[config.mk]
export PLATFORM = ihp-sg13g2
export DESIGN_NAME = adv7393_frame_fetch
export DESIGN_NICKNAME = d
export VERILOG_FILES = /design/src/rtl/adv7393_pkg.sv /design/src/rtl/adv7393_fetch_tracker.sv /design/src/rtl/adv7393_frame_fetch.sv
export SDC_FILE = /design/constraint.sdc
export NUM_CORES = 1
export LEC_CHECK = 0
export ABC_AREA = 0
export BUFFER_PORTS_ARGS = -buffer_cell sg13g2_buf_2
export CORE_MARGIN = 25
export CORE_UTILIZATION = 30
export CTS_CLUSTER_DIAMETER = 50
export DETAILED_ROUTE_END_ITERATION = 10
export SETUP_SLACK_MARGIN = 0.3
export SYNTH_ARGS = -nofsm -noshare
export SYNTH_HDL_FRONTEND = slang
export SYNTH_SLANG_ARGS = --single-unit
[constraint.sdc]
create_clock -name clk -period 3.4 [get_ports clk]
set_clock_uncertainty 0.1 [all_clocks]
set_input_delay 0.17 -clock clk [delete_from_list [all_inputs] [get_ports clk]]
set_output_delay 0.17 -clock clk [all_outputs]
set_load 0.05 [all_outputs]
[src/rtl/adv7393_pkg.sv]
// adv7393_pkg: shared FSM type, AXI constants and helpers for the ADV7393 frame fetcher.
package adv7393_pkg;
  typedef enum logic [2:0] {IDLE, ARM, CHECK, ISSUE, DRAIN} fetch_state_t;
  localparam logic [1:0] AXI_BURST_INCR = 2'b01;
  localparam logic [1:0] AXI_RESP_OKAY = 2'b00;
  localparam logic [3:0] AXI_CACHE_DEFAULT = 4'b0011;
  function automatic logic [2:0] arsize_f(input int dwidth);
    return 3'($clog2(dwidth / 8));
  endfunction
endpackage

[src/rtl/adv7393_fetch_tracker.sv]
// adv7393_fetch_tracker: outstanding-burst and FIFO-reservation accounting, plus end-of-line marking.
module adv7393_fetch_tracker #(
  parameter int BURST_LEN = 16,
  parameter int MAX_OUTSTANDING = 4,
  parameter int FIFO_AW = 10
) (
  input  logic             clk,
  input  logic             reset,
  input  logic             init,
  input  logic             ar_hs,
  input  logic             beat,
  input  logic             beat_last,
  input  logic [7:0]       bursts_per_line,
  input  logic [FIFO_AW:0] fifo_space,
  output logic             can_issue,
  output logic             eol,
  output logic             empty
);
  localparam int OW = $clog2(MAX_OUTSTANDING + 1);
  localparam int RW = FIFO_AW + 1;
  logic [OW-1:0] outstanding;
  logic [RW-1:0] reserved;
  logic [7:0] done;
  // Completed bursts are counted apart from the issue side so eol follows R order.
  assign eol = beat_last && done == bursts_per_line - 8'd1;
  assign empty = outstanding == '0;
  assign can_issue = (RW+1)'(fifo_space) >= (RW+1)'(reserved) + (RW+1)'(BURST_LEN)
                     && outstanding < OW'(MAX_OUTSTANDING);
  always_ff @(posedge clk or posedge reset)
    if (reset) begin
      outstanding <= '0;
      reserved <= '0;
      done <= '0;
    end else begin
      outstanding <= outstanding + OW'(ar_hs) - OW'(beat_last);
      reserved <= reserved + (ar_hs ? RW'(BURST_LEN) : '0) - RW'(beat);
      done <= init ? '0 : !beat_last ? done : eol ? '0 : done + 8'd1;
    end
endmodule

[src/rtl/adv7393_frame_fetch.sv]
// adv7393_frame_fetch: schedules AXI4 read bursts for one video frame and forwards R beats to the pixel FIFO.
module adv7393_frame_fetch import adv7393_pkg::*; #(
  parameter int M_AXI_DWIDTH = 64,
  parameter int BURST_LEN = 16,
  parameter int MAX_OUTSTANDING = 4,
  parameter int FIFO_AW = 10
) (
  input  logic                    clk,
  input  logic                    reset,
  input  logic                    enable,
  input  logic                    frame_start,
  input  logic [31:0]             cfg_base,
  input  logic [15:0]             cfg_stride,
  input  logic [7:0]              cfg_bursts_per_line,
  input  logic [10:0]             cfg_lines,
  input  logic [FIFO_AW:0]        fifo_space,
  output logic [31:0]             m_axi_araddr,
  output logic [7:0]              m_axi_arlen,
  output logic [2:0]              m_axi_arsize,
  output logic [1:0]              m_axi_arburst,
  output logic                    m_axi_arlock,
  output logic [3:0]              m_axi_arcache,
  output logic [2:0]              m_axi_arprot,
  output logic [3:0]              m_axi_arregion,
  output logic [3:0]              m_axi_arqos,
  output logic                    m_axi_arvalid,
  input  logic                    m_axi_arready,
  input  logic [M_AXI_DWIDTH-1:0] m_axi_rdata,
  input  logic [1:0]              m_axi_rresp,
  input  logic                    m_axi_rlast,
  input  logic                    m_axi_rvalid,
  output logic                    m_axi_rready,
  output logic [M_AXI_DWIDTH-1:0] fifo_wdata,
  output logic                    fifo_we,
  output logic                    fifo_eol,
  output logic                    busy,
  output logic                    err_resp,
  output logic                    err_overrun,
  input  logic                    err_clr
);
  localparam int BURST_BYTES = BURST_LEN * M_AXI_DWIDTH / 8;
  fetch_state_t state, state_nx;
  logic [15:0] stride;
  logic [7:0] bpl, burst;
  logic [10:0] lines, line;
  logic [31:0] line_addr;
  logic ar_hs, beat, beat_last, can_issue, eol, empty, line_end, last_burst;
  assign ar_hs = m_axi_arvalid & m_axi_arready;
  assign beat = m_axi_rvalid & m_axi_rready;
  assign beat_last = beat & m_axi_rlast;
  assign line_end = burst == bpl - 8'd1;
  assign last_burst = line_end && line == lines - 11'd1;
  assign m_axi_araddr = line_addr + 32'(burst) * 32'(BURST_BYTES);
  assign m_axi_arlen = 8'(BURST_LEN - 1);
  assign m_axi_arsize = arsize_f(M_AXI_DWIDTH);
  assign m_axi_arburst = AXI_BURST_INCR;
  assign m_axi_arcache = AXI_CACHE_DEFAULT;
  assign m_axi_arlock = 1'b0;
  assign m_axi_arprot = 3'd0;
  assign m_axi_arregion = 4'd0;
  assign m_axi_arqos = 4'd0;
  always_ff @(posedge clk or posedge reset)
    if (reset) state <= IDLE;
    else state <= state_nx;
  always_comb begin
    state_nx = state;
    case (state)
      IDLE:    state_nx = frame_start && enable ? ARM : IDLE;
      ARM:     state_nx = CHECK;
      CHECK:   state_nx = !enable ? DRAIN : can_issue ? ISSUE : CHECK;
      ISSUE:   state_nx = !m_axi_arready ? ISSUE : last_burst || !enable ? DRAIN : CHECK;
      DRAIN:   state_nx = empty ? IDLE : DRAIN;
      default: state_nx = IDLE;
    endcase
  end
  always_comb begin
    m_axi_arvalid = state == ISSUE;
    busy = state != IDLE;
  end
  // Shadow copies make mid-frame cfg changes take effect only on the next frame.
  always_ff @(posedge clk or posedge reset)
    if (reset) begin
      stride <= '0;
      bpl <= '0;
      lines <= '0;
      line <= '0;
      burst <= '0;
      line_addr <= '0;
    end else if (state == ARM) begin
      stride <= cfg_stride;
      bpl <= cfg_bursts_per_line == 8'd0 ? 8'd1 : cfg_bursts_per_line;
      lines <= cfg_lines == 11'd0 ? 11'd1 : cfg_lines;
      line <= '0;
      burst <= '0;
      line_addr <= cfg_base;
    end else if (ar_hs) begin
      burst <= line_end ? 8'd0 : burst + 8'd1;
      if (line_end) begin
        line <= line + 11'd1;
        line_addr <= line_addr + 32'(stride);
      end
    end
  always_ff @(posedge clk or posedge reset)
    if (reset) begin
      m_axi_rready <= 1'b0;
      fifo_we <= 1'b0;
      fifo_eol <= 1'b0;
      fifo_wdata <= '0;
      err_resp <= 1'b0;
      err_overrun <= 1'b0;
    end else begin
      m_axi_rready <= 1'b1;
      fifo_we <= beat;
      fifo_eol <= eol;
      if (beat) fifo_wdata <= m_axi_rdata;
      err_resp <= (beat && m_axi_rresp != AXI_RESP_OKAY) || (err_resp && !err_clr);
      err_overrun <= (frame_start && state != IDLE) || (err_overrun && !err_clr);
    end
  adv7393_fetch_tracker #(
    .BURST_LEN(BURST_LEN),
    .MAX_OUTSTANDING(MAX_OUTSTANDING),
    .FIFO_AW(FIFO_AW)
  ) u_tracker (
    .clk(clk),
    .reset(reset),
    .init(state == ARM),
    .ar_hs(ar_hs),
    .beat(beat),
    .beat_last(beat_last),
    .bursts_per_line(bpl),
    .fifo_space(fifo_space),
    .can_issue(can_issue),
    .eol(eol),
    .empty(empty)
  );
endmodule

==> results of run 1 <==
## cell families (layout without fill, tap and decap cells)
family	after synthesis	in the layout	synth area share (%)
AO/OA/AOI/OAI	164	164	8.46
XOR/XNOR	133	133	10.3
buffers and inverters	169	565	6.65
flip-flops	180	180	47.0
multiplexers	103	103	9.95
other	2	30	0.0773
AND/OR/NAND/NOR	371	371	17.6
## timing repair
action	4_1_cts	5_1_grt
resized for setup	0	2
hold buffers	138	0
endpoints found under the setup margin	0	2
endpoints found under the hold margin	137	0
## metrics by stage
| step | cells | setup slack, ns | power [W] | util (%) |
|---|---|---|---|---|
| after floorplan | 1150 | 1.23 | 0.00640 | - |
| after global placement | 1347 | 0.966 | 0.00702 | 33.9 |
| after detailed placement | 1347 | 0.935 | 0.00708 | 33.9 |
| after CTS | 1546 | 0.519 | 0.00934 | 40.1 |
| after global routing | 1546 | 0.339 | 0.00981 | 40.1 |
| final | 1546 | 0.542 | 0.00932 | 40.1 |
## layout by cell type (no fill, tap or decap), types with 9 or more instances in the layout
master	instances
and3_1	9
nor2b_1	17
nor2_1	66
nand4_1	10
xnor2_1	86
buf_8	33
dfrbpq_1	180
nand2_1	99
and2_1	28
nor4_1	18
a21oi_1	43
a221oi_1	9
nor3_1	41
nand3_1	26
inv_1	49
dlygate4sd3_1	138
mux2_1	103
a22oi_1	15
tiehi	10
o21ai_1	89
nand2b_1	18
buf_1	73
tielo	20
buf_2	255
buf_16	16
xor2_1	47
## registers in the layout, indices dropped and copies added (netlist names)
| register | flops |
|---|---|
| fifo_wdata | 64 |
| line_addr | 32 |
| stride | 16 |
| line | 11 |
| lines | 11 |
| u_tracker.reserved | 11 |
| bpl | 8 |
| burst | 8 |
| u_tracker.done | 8 |
| state | 3 |
| u_tracker.outstanding | 3 |
| err_overrun | 1 |
| err_resp | 1 |
| fifo_eol | 1 |
| fifo_we | 1 |
| m_axi_rready | 1 |
## where the power goes
| part | total (W) | switching (W) | internal (W) |
|---|---|---|---|
| Combinational | 0.00301 | 0.00172 | 0.00128 |
| Sequential | 0.00418 | 0.000486 | 0.00369 |
| Clock | 0.00213 | 0.000718 | 0.00141 |
| Total | 0.00932 | 0.00293 | 0.00639 |
## worst max-delay path, delay by kind of cell, from the launching register on
family                    cells  cell delay [ns]
buffers and inverters         2             0.33
AOI/OAI and AO/OA             6             0.92
DFF                           1             0.29
xor gates and xnor gates      1             0.16
and+or+nand+nor               3             0.52
## final cells by class
class,count,area [µm²],share of cell area (%)
Inverter,38,209,0.848
Tie cell,30,218,0.885
Multi-Input combinational cell,771,8700,35.4
Clock inverter,12,65.3,0.265
Timing Repair Buffer,466,5100,20.7
Sequential cell,180,8820,35.8
Clock buffer,49,1500,6.11
## per-layer routing
layer / global-route usage [%] / vias up
Metal5: 0 / -
Metal4: 0.119 / 2
Metal3: 11.7 / 208
Metal2: 16.5 / 4328
Metal1: - / 4694
## path summary, 6_finish.rpt
kind                            slack, ns                        startpoint                                 end
worst max-delay path                 0.54          line_addr[7]$_DFFE_PP0P_                    m_axi_araddr[26]
worst max register to register       0.96             stride[1]$_DFFE_PP0P_           line_addr[26]$_DFFE_PP0P_
max in group asynchronous            2.34                             reset                 line[8]$_DFFE_PP0P_
min in group asynchronous            0.12                             reset          fifo_wdata[52]$_DFFE_PP0P_
worst min-delay path                 0.07                       m_axi_rlast  u_tracker.outstanding[0]$_DFF_PP0_
worst min register to register       0.18  u_tracker.reserved[10]$_DFF_PP0_    u_tracker.reserved[10]$_DFF_PP0_
==> impl_results.md, run 1 <==
- Drt wl/cell: 31.4 µm
- Worst Max-Slew Pin Slew: 0.481 ns
- Pins over their fanout limit: 1
- Worst hold path class: primary input to register
- Starting density of the core: 30.6%
- Post-Synthesis Cells: 1122
- Tcrit/Tclk final: 84.1%
- Reg2Reg Depth: 10
- Initial antenna violation count: 0
- Synthesized flop and latch total: 180
- Required time worst endpoint: 3.13 ns
- Number of vias per cell: 5.97
- Total Neg Setup Slack: 0 ns
- Worst slew margin relative to its limit: 80.8%
- Period minus WS final: 2.86 ns
- Global-route wire length before repair: 71800 µm
- Mapped Area: 18800 µm²
- Detail Route Antenna Nets: 0
- Top cell type by total area after synthesis: dfrbpq_1
- WHS Path Cells: 4
- Pleak: 2490 nW
- DPL Wire Length: 36200 µm
- Post-synth top flop: dfrbpq_1
- Row count: 65
- FILL cells: 3666
- Final std cell area, no fill: 24600 µm²
- CTS H-tree depth: 5
- Max Cap Violations: 0
- Final WL: 48600 µm
- Via count: 9232
- Syn-to-layout area delta: 31.1%
- WL Metal4: 1140 µm
- Vias in the first global route: 9533
- DR iter-0 viols: 603
- Status: finished with violations
- Final Setup Violations: 0
- Overflow after GRT: 0
- Failing checks: fanout limit
- Cell Area, Placed: 20800 µm²
- Top Ports: 284
- Tapcell count: 0
- Mapped Avg Cell Area: 16.7 µm²
- Worst-skew pair later-pin latency: 0.39 ns
- Die Width: 300 µm
- Die Span Y: 300 µm
- Yosys top cell area share: 47.0%
- Slew Limit Fails: 0
- Worst vdd ir: 4.02 mV
- Pin count of the biggest net entering global routing: 17
- Die footprint: 90100 µm²
- TritonCTS clock tree: built
- # diodes: 0
- Synth top cells by count: dfrbpq_1, buf_1, mux2_1
- Most common cell in the netlist: dfrbpq_1
- Layout cell share with drive strength beyond 1: 20.2%
- DR DRC count: 0
- Critical Path End Type: primary output
- Highest routing layer actually used: Metal5
- CP max stage cell: dfrbpq_1
- TritonRoute pass-1 iters: 4
- Endpoints failing hold: 0
- Critical path fanouts, max: 8
- Port Buf Inserts: 254
- Fmax achieved: 350 MHz
- Nets: 1688
- Metal3 WL: 23000 µm
- Seq/Total Area, Yosys: 47.0%
- CP Class: register to primary output
- Worst-path clk slew: 0.03 ns
- Ys Warns: 1
- Count of cell types in the netlist: 35
- GRT Total Usage: 6.96%
- Top cells by area, synth: dfrbpq_1, mux2_1, xnor2_1, buf_1, o21ai_1
- RSZ-0062 raised after global routing: false
- Core area: 61300 µm²
- Number of clock sinks: 180
- Metal2 WL: 24500 µm
- CP startpoint kind: register
- Clk buf depth: 3
- Worst-case hold slack: 0.0669 ns
- Total CTS buffers: 49
- Post-CTS Setup Bufs: 0
- Cell Chain, Critical Path: and2_1 -> a221oi_1 -> o21ai_1 -> a21oi_1 -> a221oi_1 -> o21ai_1 -> a21oi_2 -> nand4_1 -> buf_2 -> nor3_1 -> xor2_1 -> buf_2
- GP Congestion: 0.621
- CTS root buffer: buf_8
- Pwr dens: 378 nW/µm²
- Crit path arrival time: 2.59 ns
- Largest stage delay, worst path: 0.29 ns
(Power assumes the default switching activity.)
==> run 2, diff against run 1 <==
clock period = 2.3 ns   (was 3.4 ns; I/O delays follow)
==> impl_results.md, run 2 (synthesis results as in run 1) <==
- Syn-to-layout area delta: 38.0%
- DR DRC count: 0 (unchanged)
- Tapcell count: 0 (unchanged)
- Final WL: 49400 µm (+1.8%)
- Largest stage delay, worst path: 0.25 ns (-0.04 ns)
- FILL cells: 3573 (-2.5%)
- Total internal power: 0.00981 W (+54%)
- Layout cell share with drive strength beyond 1: 23.8% (+3.5 points)
- Sequential power share: 43.0% (-1.9 points)
- Critical Path End Type: primary output
- Slew Limit Fails: 0 (unchanged)
- Detail Route Antenna Nets: 0 (unchanged)
- CTS root buffer: buf_8
- Cell Chain, Critical Path: or2_1 -> a221oi_1 -> o21ai_1 -> a21oi_2 -> a221oi_1 -> buf_1 -> nor3_2 -> a21oi_2 -> nand4_1 -> buf_8 -> nor3_2 -> xor2_1 -> buf_8
- Multi-input gate area: 8910 µm² (+2.3%)
- Row count: 65 (unchanged)
- Hold Path Sink: state[0]$_DFF_PP0_
- Worst-path clk slew: 0.03 ns (about the same)
- Via count: 9605 (+4.0%)
- CP startpoint: burst[1]$_DFFE_PP0P_
- Reg with most FFs: fifo_wdata
- Switching Share: 31.5% (+0.082 points)
- Hold path start: fifo_space[9]
- Commonest non-fill, non-tap cell in the layout: buf_2
- TritonCTS clock tree: built
- Tcrit/Tclk final: 108%
- Max reg flops: 64 (unchanged)
- Global-route wire length before repair: 71600 µm (-0.36%)
- Finished Layout Cells: 1628 (+5.3%)
- Endpoints failing hold: 0 (unchanged)
- R2R setup slack: 0.29 ns (-0.67 ns)
- Most frequent cells in the layout: buf_2, dfrbpq_1, dlygate4sd3_1
- Final std cell area, no fill: 25900 µm² (+5.3%)
- WHS Path Cells: 5 (+1)
- Die footprint: 90100 µm² (unchanged)
- CP startpoint kind: register
- Starting density of the core: 30.6% (unchanged)
- Worst Max-Slew Pin Slew: 0.354 ns (-0.127 ns)
- Overflow after GRT: 0 (unchanged)
- RR Endpoint: line_addr[27]$_DFFE_PP0P_
- GP Congestion: 0.549 (-12%)
- Max Cap Violations: 0 (unchanged)
- Number of clock sinks: 180 (unchanged)
- Biggest regs: fifo_wdata: 64 flops, line_addr: 32 flops, stride: 16 flops
- DPL Wire Length: 36400 µm (+0.57%)
- Crit path arrival time: 2.27 ns (-0.32 ns)
- # diodes: 0 (unchanged)
- Register area: 8840 µm² (+0.21%)
- Final Setup Violations: 17 (+17)
- Failing checks: fanout limit, setup timing
- CP Class: register to primary output
- Pwr dens: 553 nW/µm² (+46%)
- DR iter-0 viols: 629 (+4.3%)
- Required time worst endpoint: 2.09 ns (-1.04 ns)
- Cells after DPL: 1361 (+1.0%)
- Total CTS buffers: 49 (unchanged)
- RSZ-0062 raised after global routing: true
- Final core occ: 42.3% (+2.1 points)
- Vias in the first global route: 9646 (+1.2%)
- Drt wl/cell: 30.4 µm (-3.4%)
- Die Width: 300 µm (unchanged)
- Worst slew margin relative to its limit: 85.9% (+5.1 points)
- Pins over their fanout limit: 1 (unchanged)
- Worst hold path class: primary input to register
- Reg2Reg Depth: 13 (+3)
- Combinational Power Share: 35.1% (+2.8 points)
- GRT Total Usage: 6.92% (-0.044 points)
- CP max stage cell: xor2_1
- Clock Power Share: 21.9% (-1.0 points)
- Reg-to-Reg Start: line_addr[7]$_DFFE_PP0P_
- Number of vias per cell: 5.90 (-1.2%)
- Initial antenna violation count: 0 (unchanged)
- NetSw: 0.00451 W (+54%)
- Clk buf depth: 3 (unchanged)
- CTS H-tree depth: 5 (unchanged)
- Fmax achieved: 403 MHz
- Die Span Y: 300 µm (unchanged)
- Pin count of the biggest net entering global routing: 17 (unchanged)
- Period minus WS final: 2.48 ns
- Pleak: 2440 nW (-2.0%)
- Nets: 1770 (+4.9%)
- Final setup margin: -0.183 ns (-0.725 ns)
- Cell Area, Placed: 21000 µm² (+0.84%)
- Core area: 61300 µm² (unchanged)
- Port Buf Inserts: 254 (unchanged)
- Worst-skew pair later-pin latency: 0.38 ns (about the same)
- Top Ports: 284 (unchanged)
- TritonRoute pass-1 iters: 4 (unchanged)
- Status: finished with violations
- Worst vdd ir: 8.16 mV (+100%)
- Critical path fanouts, max: 6 (-2)
run 2: cell types whose count changed in the layout (fill, tap and decap cells not counted), moves of 9 or more:
cell / before / now
dfrbpq_2: 0 / 10
buf_1: 73 / 126
dfrbpq_1: 180 / 170
nor3_2: 3 / 12
nor3_1: 41 / 32
buf_8: 33 / 59
run 2: per-layer routing:
| layer | part of all wire [%] | up-vias | wire [µm] | global-route usage (%) |
|---|---|---|---|---|
| Metal5 | 0 | - | 0 | 0 |
| Metal4 | 3.5 | 0 | 1750 | 0.210 |
| Metal3 | 39 | 238 | 19400 | 9.94 |
| Metal2 | 57 | 4489 | 28200 | 18.4 |
| Metal1 | - | 4878 | - | - |
run 2: area by class of cell:
| type | instances | share of cell area (%) |
|---|---|---|
| Timing Repair Buffer | 548 | 23.8 |
| Clock buffer | 49 | 5.80 |
| Inverter | 38 | 0.812 |
| Sequential cell | 180 | 34.1 |
| Multi-Input combinational cell | 771 | 34.4 |
| Clock inverter | 12 | 0.252 |
| Tie cell | 30 | 0.840 |
run 2: how the worst max path moves through the flow:
stage / end / slack (ns) / cells after the start
after floorplan: line[10]$_DFFE_PP0P_ / 0.25 / 15
after global placement: state[1]$_DFF_PP0_ / 0.15 / 10
after detailed placement: line_addr[30]$_DFFE_PP0P_ / 0.09 / 11
after CTS: m_axi_araddr[29] / -0.13 / 13
after global routing: m_axi_araddr[26] / -0.39 / 14
final: m_axi_araddr[31] / -0.18 / 13
run 2: critical path, delay by kind of cell (launching register included):
family / cells / cell delay (ns)
flip-flops: 1 / 0.19
AND/OR/NAND/NOR: 4 / 0.40
buffers and inverters: 3 / 0.42
AO/OA/AOI/OAI: 5 / 0.63
XOR/XNOR: 1 / 0.25
run 2: power groups by stage:
stage / clock [W] / sequential [W] / combinational [W]
after floorplan: 0 / 0.00609 / 0.00338
after global placement: 0 / 0.00613 / 0.00431
after detailed placement: 0 / 0.00616 / 0.00437
after CTS: 0.00316 / 0.00613 / 0.00478
after global routing: 0.00332 / 0.00627 / 0.00544
final: 0.00314 / 0.00616 / 0.00502
run 2: repair_timing:
| item | in CTS | in global routing |
|---|---|---|
| setup buffers | 19 | 46 |
| setup endpoints to repair | 50 | 72 |
| hold buffers | 141 | 0 |
| pin swaps | 17 | 33 |
| endpoints found under the hold margin | 149 | 0 |
| resized for setup | 51 | 60 |
run 2: metrics by stage:
step	hold WS, ns	setup TNS (ns)	setup slack [ns]	total power [W]
after floorplan	0.0968	0	0.253	0.00947
after detailed placement	0.173	0	0.0923	0.0105
after CTS	0.0571	-0.667	-0.127	0.0141
after global routing	0.0731	-4.94	-0.386	0.0150
after global placement	0.169	0	0.151	0.0104
final	0.0641	-1.71	-0.183	0.0143
==> run 3, diff against run 2 <==
ABC_AREA = 1   (was 0)
==> impl_results.md, run 3 <==
- Status: finished with violations
- Failing checks: fanout limit, setup timing
- R2R setup slack: -0.21 ns (-0.50 ns)
- TritonCTS clock tree: built
- Global-route wire length before repair: 73400 µm (+2.6%)
- CTS H-tree depth: 5 (unchanged)
- Post-Synthesis Cells: 1134 (+1.1%)
- Largest stage delay, worst path: 0.19 ns (-0.06 ns)
- TritonRoute pass-1 iters: 5 (+1)
- Post-synthesis xor/xnor area fraction: 8.41% (-1.9 points)
- Worst-path clk slew: 0.03 ns (about the same)
- Most common cell in the netlist: dfrbpq_1
- # diodes: 0 (unchanged)
- GP Congestion: 0.526 (-4.2%)
- Port Buf Inserts: 254 (unchanged)
- Detail Route Antenna Nets: 0 (unchanged)
- Top cells by area, synth: dfrbpq_1, mux2_1, xnor2_1, nand2_1, o21ai_1
- Post-synth top flop: dfrbpq_1
- CP Class: register to primary output
- Finished Layout Cells: 1834 (+13%)
- Die Span Y: 296 µm (-1.4%)
- Worst-skew pair later-pin latency: 0.38 ns (about the same)
- Initial antenna violation count: 0 (unchanged)
- Number of clock sinks: 180 (unchanged)
- Reg with most FFs: fifo_wdata
- Synthesized flop and latch total: 180 (unchanged)
- Tapcell count: 0 (unchanged)
- RSZ-0062 raised after global routing: true
- Hold Path Sink: u_tracker.outstanding[0]$_DFF_PP0_
- DPL Wire Length: 35500 µm (-2.4%)
- Worst hold path class: primary input to register
- Mapped Area: 18100 µm² (-3.4%)
- DR iter-0 viols: 692 (+10%)
- Clk buf depth: 3 (unchanged)
- CP max stage cell: dfrbpq_2
- Yosys top cell area share: 48.6% (+1.7 points)
- Hold path start: m_axi_rlast
- Pleak: 2240 nW (-8.0%)
- Final WL: 51100 µm (+3.5%)
- Nets: 1976 (+12%)
- Endpoints failing hold: 0 (unchanged)
- Worst-case hold slack: 0.0375 ns (-0.0266 ns)
- Final Setup Violations: 34 (+17)
- Max Cap Violations: 0 (unchanged)
- Mux cell area share after synthesis: 8.31% (-1.6 points)
- Row count: 64 (-1.5%)
- Overflow after GRT: 0 (unchanged)
- Synth top cells by count: dfrbpq_1, nand2_1, inv_1
- Worst slew margin relative to its limit: 87.9% (+2.0 points)
- Total Neg Setup Slack: -4.19 ns (-2.48 ns)
- Starting density of the core: 30.6% (-0.062 points)
- Most used cell, CP: buf_1
- Dpl ws: -0.0939 ns (-0.186 ns)
- Max reg flops: 64 (unchanged)
- Compound-cell area share of the yosys netlist: 9.60% (+1.1 points)
- Post-synthesis simple-gate area fraction: 17.6% (about the same)
- Critical Path End Type: primary output
- Mapped Avg Cell Area: 16.0 µm² (-4.5%)
- Fmax achieved: 376 MHz (-6.6%)
- Top cell type by total area after synthesis: dfrbpq_1
- Die footprint: 87500 µm² (-2.9%)
- Syn-to-layout area delta: 50.6%
- Largest family of logic cells by synthesized area: simple AND/OR/NAND/NOR gates
- Number of vias per cell: 5.54 (-6.1%)
- Count of cell types in the netlist: 37 (+5.7%)
- CP startpoint kind: register
- Drt wl/cell: 27.9 µm (-8.2%)
- Vias in the first global route: 10.1k (+4.5%)
- RR Endpoint: line_addr[3]$_DFFE_PP0P_
- Most frequent cells in the layout: buf_2, buf_1, dfrbpq_1
- Reg2Reg Depth: 27 (+14)
- GRT Total Usage: 7.17% (+0.25 points)
- Die Width: 296 µm (-1.4%)
- Final setup margin: -0.360 ns (-0.176 ns)
- Pwr dens: 580 nW/µm² (+4.9%)
- Via count: 10.2k (+5.7%)
- Seq/Total Area, Yosys: 48.6% (+1.7 points)
- Tcrit/Tclk final: 116% (+7.7 points)
- Worst Max-Slew Pin Slew: 0.304 ns (-0.0506 ns)
- DR DRC count: 0 (unchanged)
- Required time worst endpoint: 2.09 ns (about the same)
- Top Ports: 284 (unchanged)
- Reg-to-Reg Start: line_addr[1]$_DFFE_PP0P_
- WHS Path Cells: 4 (-1)
- Worst vdd ir: 14.0 mV (+72%)
- CTS root buffer: buf_8
- Layout cell share with drive strength beyond 1: 28.6% (+4.9 points)
- Pin count of the biggest net entering global routing: 17 (unchanged)
- Total CTS buffers: 49 (unchanged)
- Period minus WS final: 2.66 ns (+0.176 ns)
- Commonest non-fill, non-tap cell in the layout: buf_2
- Ys Warns: 1 (unchanged)
- Critical path fanouts, max: 3 (-3)
- Cells after DPL: 1437 (+5.6%)
- Cell Chain, Critical Path: xor2_1 -> nand2b_2 -> o21ai_1 -> buf_1 -> buf_2 -> buf_2 -> buf_2 -> buf_1 -> buf_1 -> buf_1 -> buf_1 -> buf_1 -> buf_1 -> buf_1 -> buf_1 -> buf_1 -> buf_1 -> buf_1 -> buf_1 -> buf_2 -> buf_2 -> buf_2 -> xnor2_1 -> buf_8
- Pins over their fanout limit: 1 (unchanged)
- Core area: 59300 µm² (-3.2%)
- Crit path arrival time: 2.44 ns (+0.17 ns)
- Biggest regs: fifo_wdata: 64 flops, line_addr: 32 flops, stride: 16 flops
- Slew Limit Fails: 0 (unchanged)
## run 3: cell count changes in the layout (fill, tap and decap cells not counted), sizes merged, moves of 12 or more
cell | before | now
and2 | 28 | 5
buf | 456 | 599
inv | 50 | 142
mux2 | 103 | 83
nand2 | 99 | 163
nor2 | 67 | 91
nor3 | 44 | 30
nor4 | 20 | 8
xor2 | 47 | 20
## run 3: what timing repair did
item,in CTS,in global routing
pin swaps,42,58
setup buffers,162,36
endpoints found under the hold margin,139,0
resized for setup,117,119
hold buffers,138,0
endpoints found under the setup margin,59,76
## run 3: cell type report
class / instances / area, µm²
clock buffers: 49 / 1500
clock inverters: 12 / 65.3
fillers: 3403 / 32000
inverters: 130 / 731
multi-input cells: 745 / 8330
flip-flops and latches: 180 / 8840
tie cells: 30 / 218
repair buffers: 688 / 7620
## run 3: kinds of logic (layout without fill, tap and decap cells)
kind of cell,Yosys count,after routing
buffers and inverters,207,879
xor gates and xnor gates,105,105
muxes,83,83
DFF,180,180
and+or+nand+nor,377,377
AOI/OAI and AO/OA,180,180
other,2,30
## run 3: how the worst max path moves through the flow
stage | start | to | slack (ns) | cells after the start
after floorplan | burst[1]$_DFFE_PP0P_ | m_axi_araddr[30] | 0.009 | 16
after global placement | burst[1]$_DFFE_PP0P_ | m_axi_araddr[30] | 0.08 | 17
after detailed placement | bpl[0]$_DFFE_PP0P_ | line_addr[1]$_DFFE_PP0P_ | -0.09 | 17
after CTS | line_addr[8]$_DFFE_PP0P_ | m_axi_araddr[30] | -0.17 | 17
after global routing | burst[1]$_DFFE_PP0P_ | m_axi_araddr[9] | -0.51 | 24
final | line_addr[8]$_DFFE_PP0P_ | m_axi_araddr[9] | -0.36 | 24
## run 3: power breakdown
part           internal, W  switching (W)  total [W]
clock              0.00208        0.00104    0.00312
sequential         0.00551       0.000547    0.00605
combinational      0.00302        0.00364    0.00666
## run 3: worst max-delay path, delay by kind of cell, from the launching register on
| kind | cells | cell delay, ns |
|---|---|---|
| AOI/OAI and AO/OA | 1 | 0.07 |
| and+or+nand+nor | 1 | 0.06 |
| xor gates and xnor gates | 2 | 0.24 |
| DFF | 1 | 0.19 |
| buffers and inverters | 20 | 1.51 |
## run 3: per-layer routing
metal | wire length, µm | vias to the layer above | global-route usage (%)
Metal2 | 28800 | 4610 | 19.0
Metal4 | 2900 | 0 | 0.540
Metal5 | 0 | - | 0
Metal3 | 19500 | 379 | 10.1
Metal1 | - | 5167 | -
## run 3: through the flow
step                      util [%]  cell area, µm²  power [W]
after CTS                     44.7           26500     0.0151
after global placement        35.0           20800     0.0108
after global routing          46.0           27300     0.0166
after detailed placement      35.0           20800     0.0108
final                         46.0           27300     0.0158
after floorplan                  -           18300    0.00964
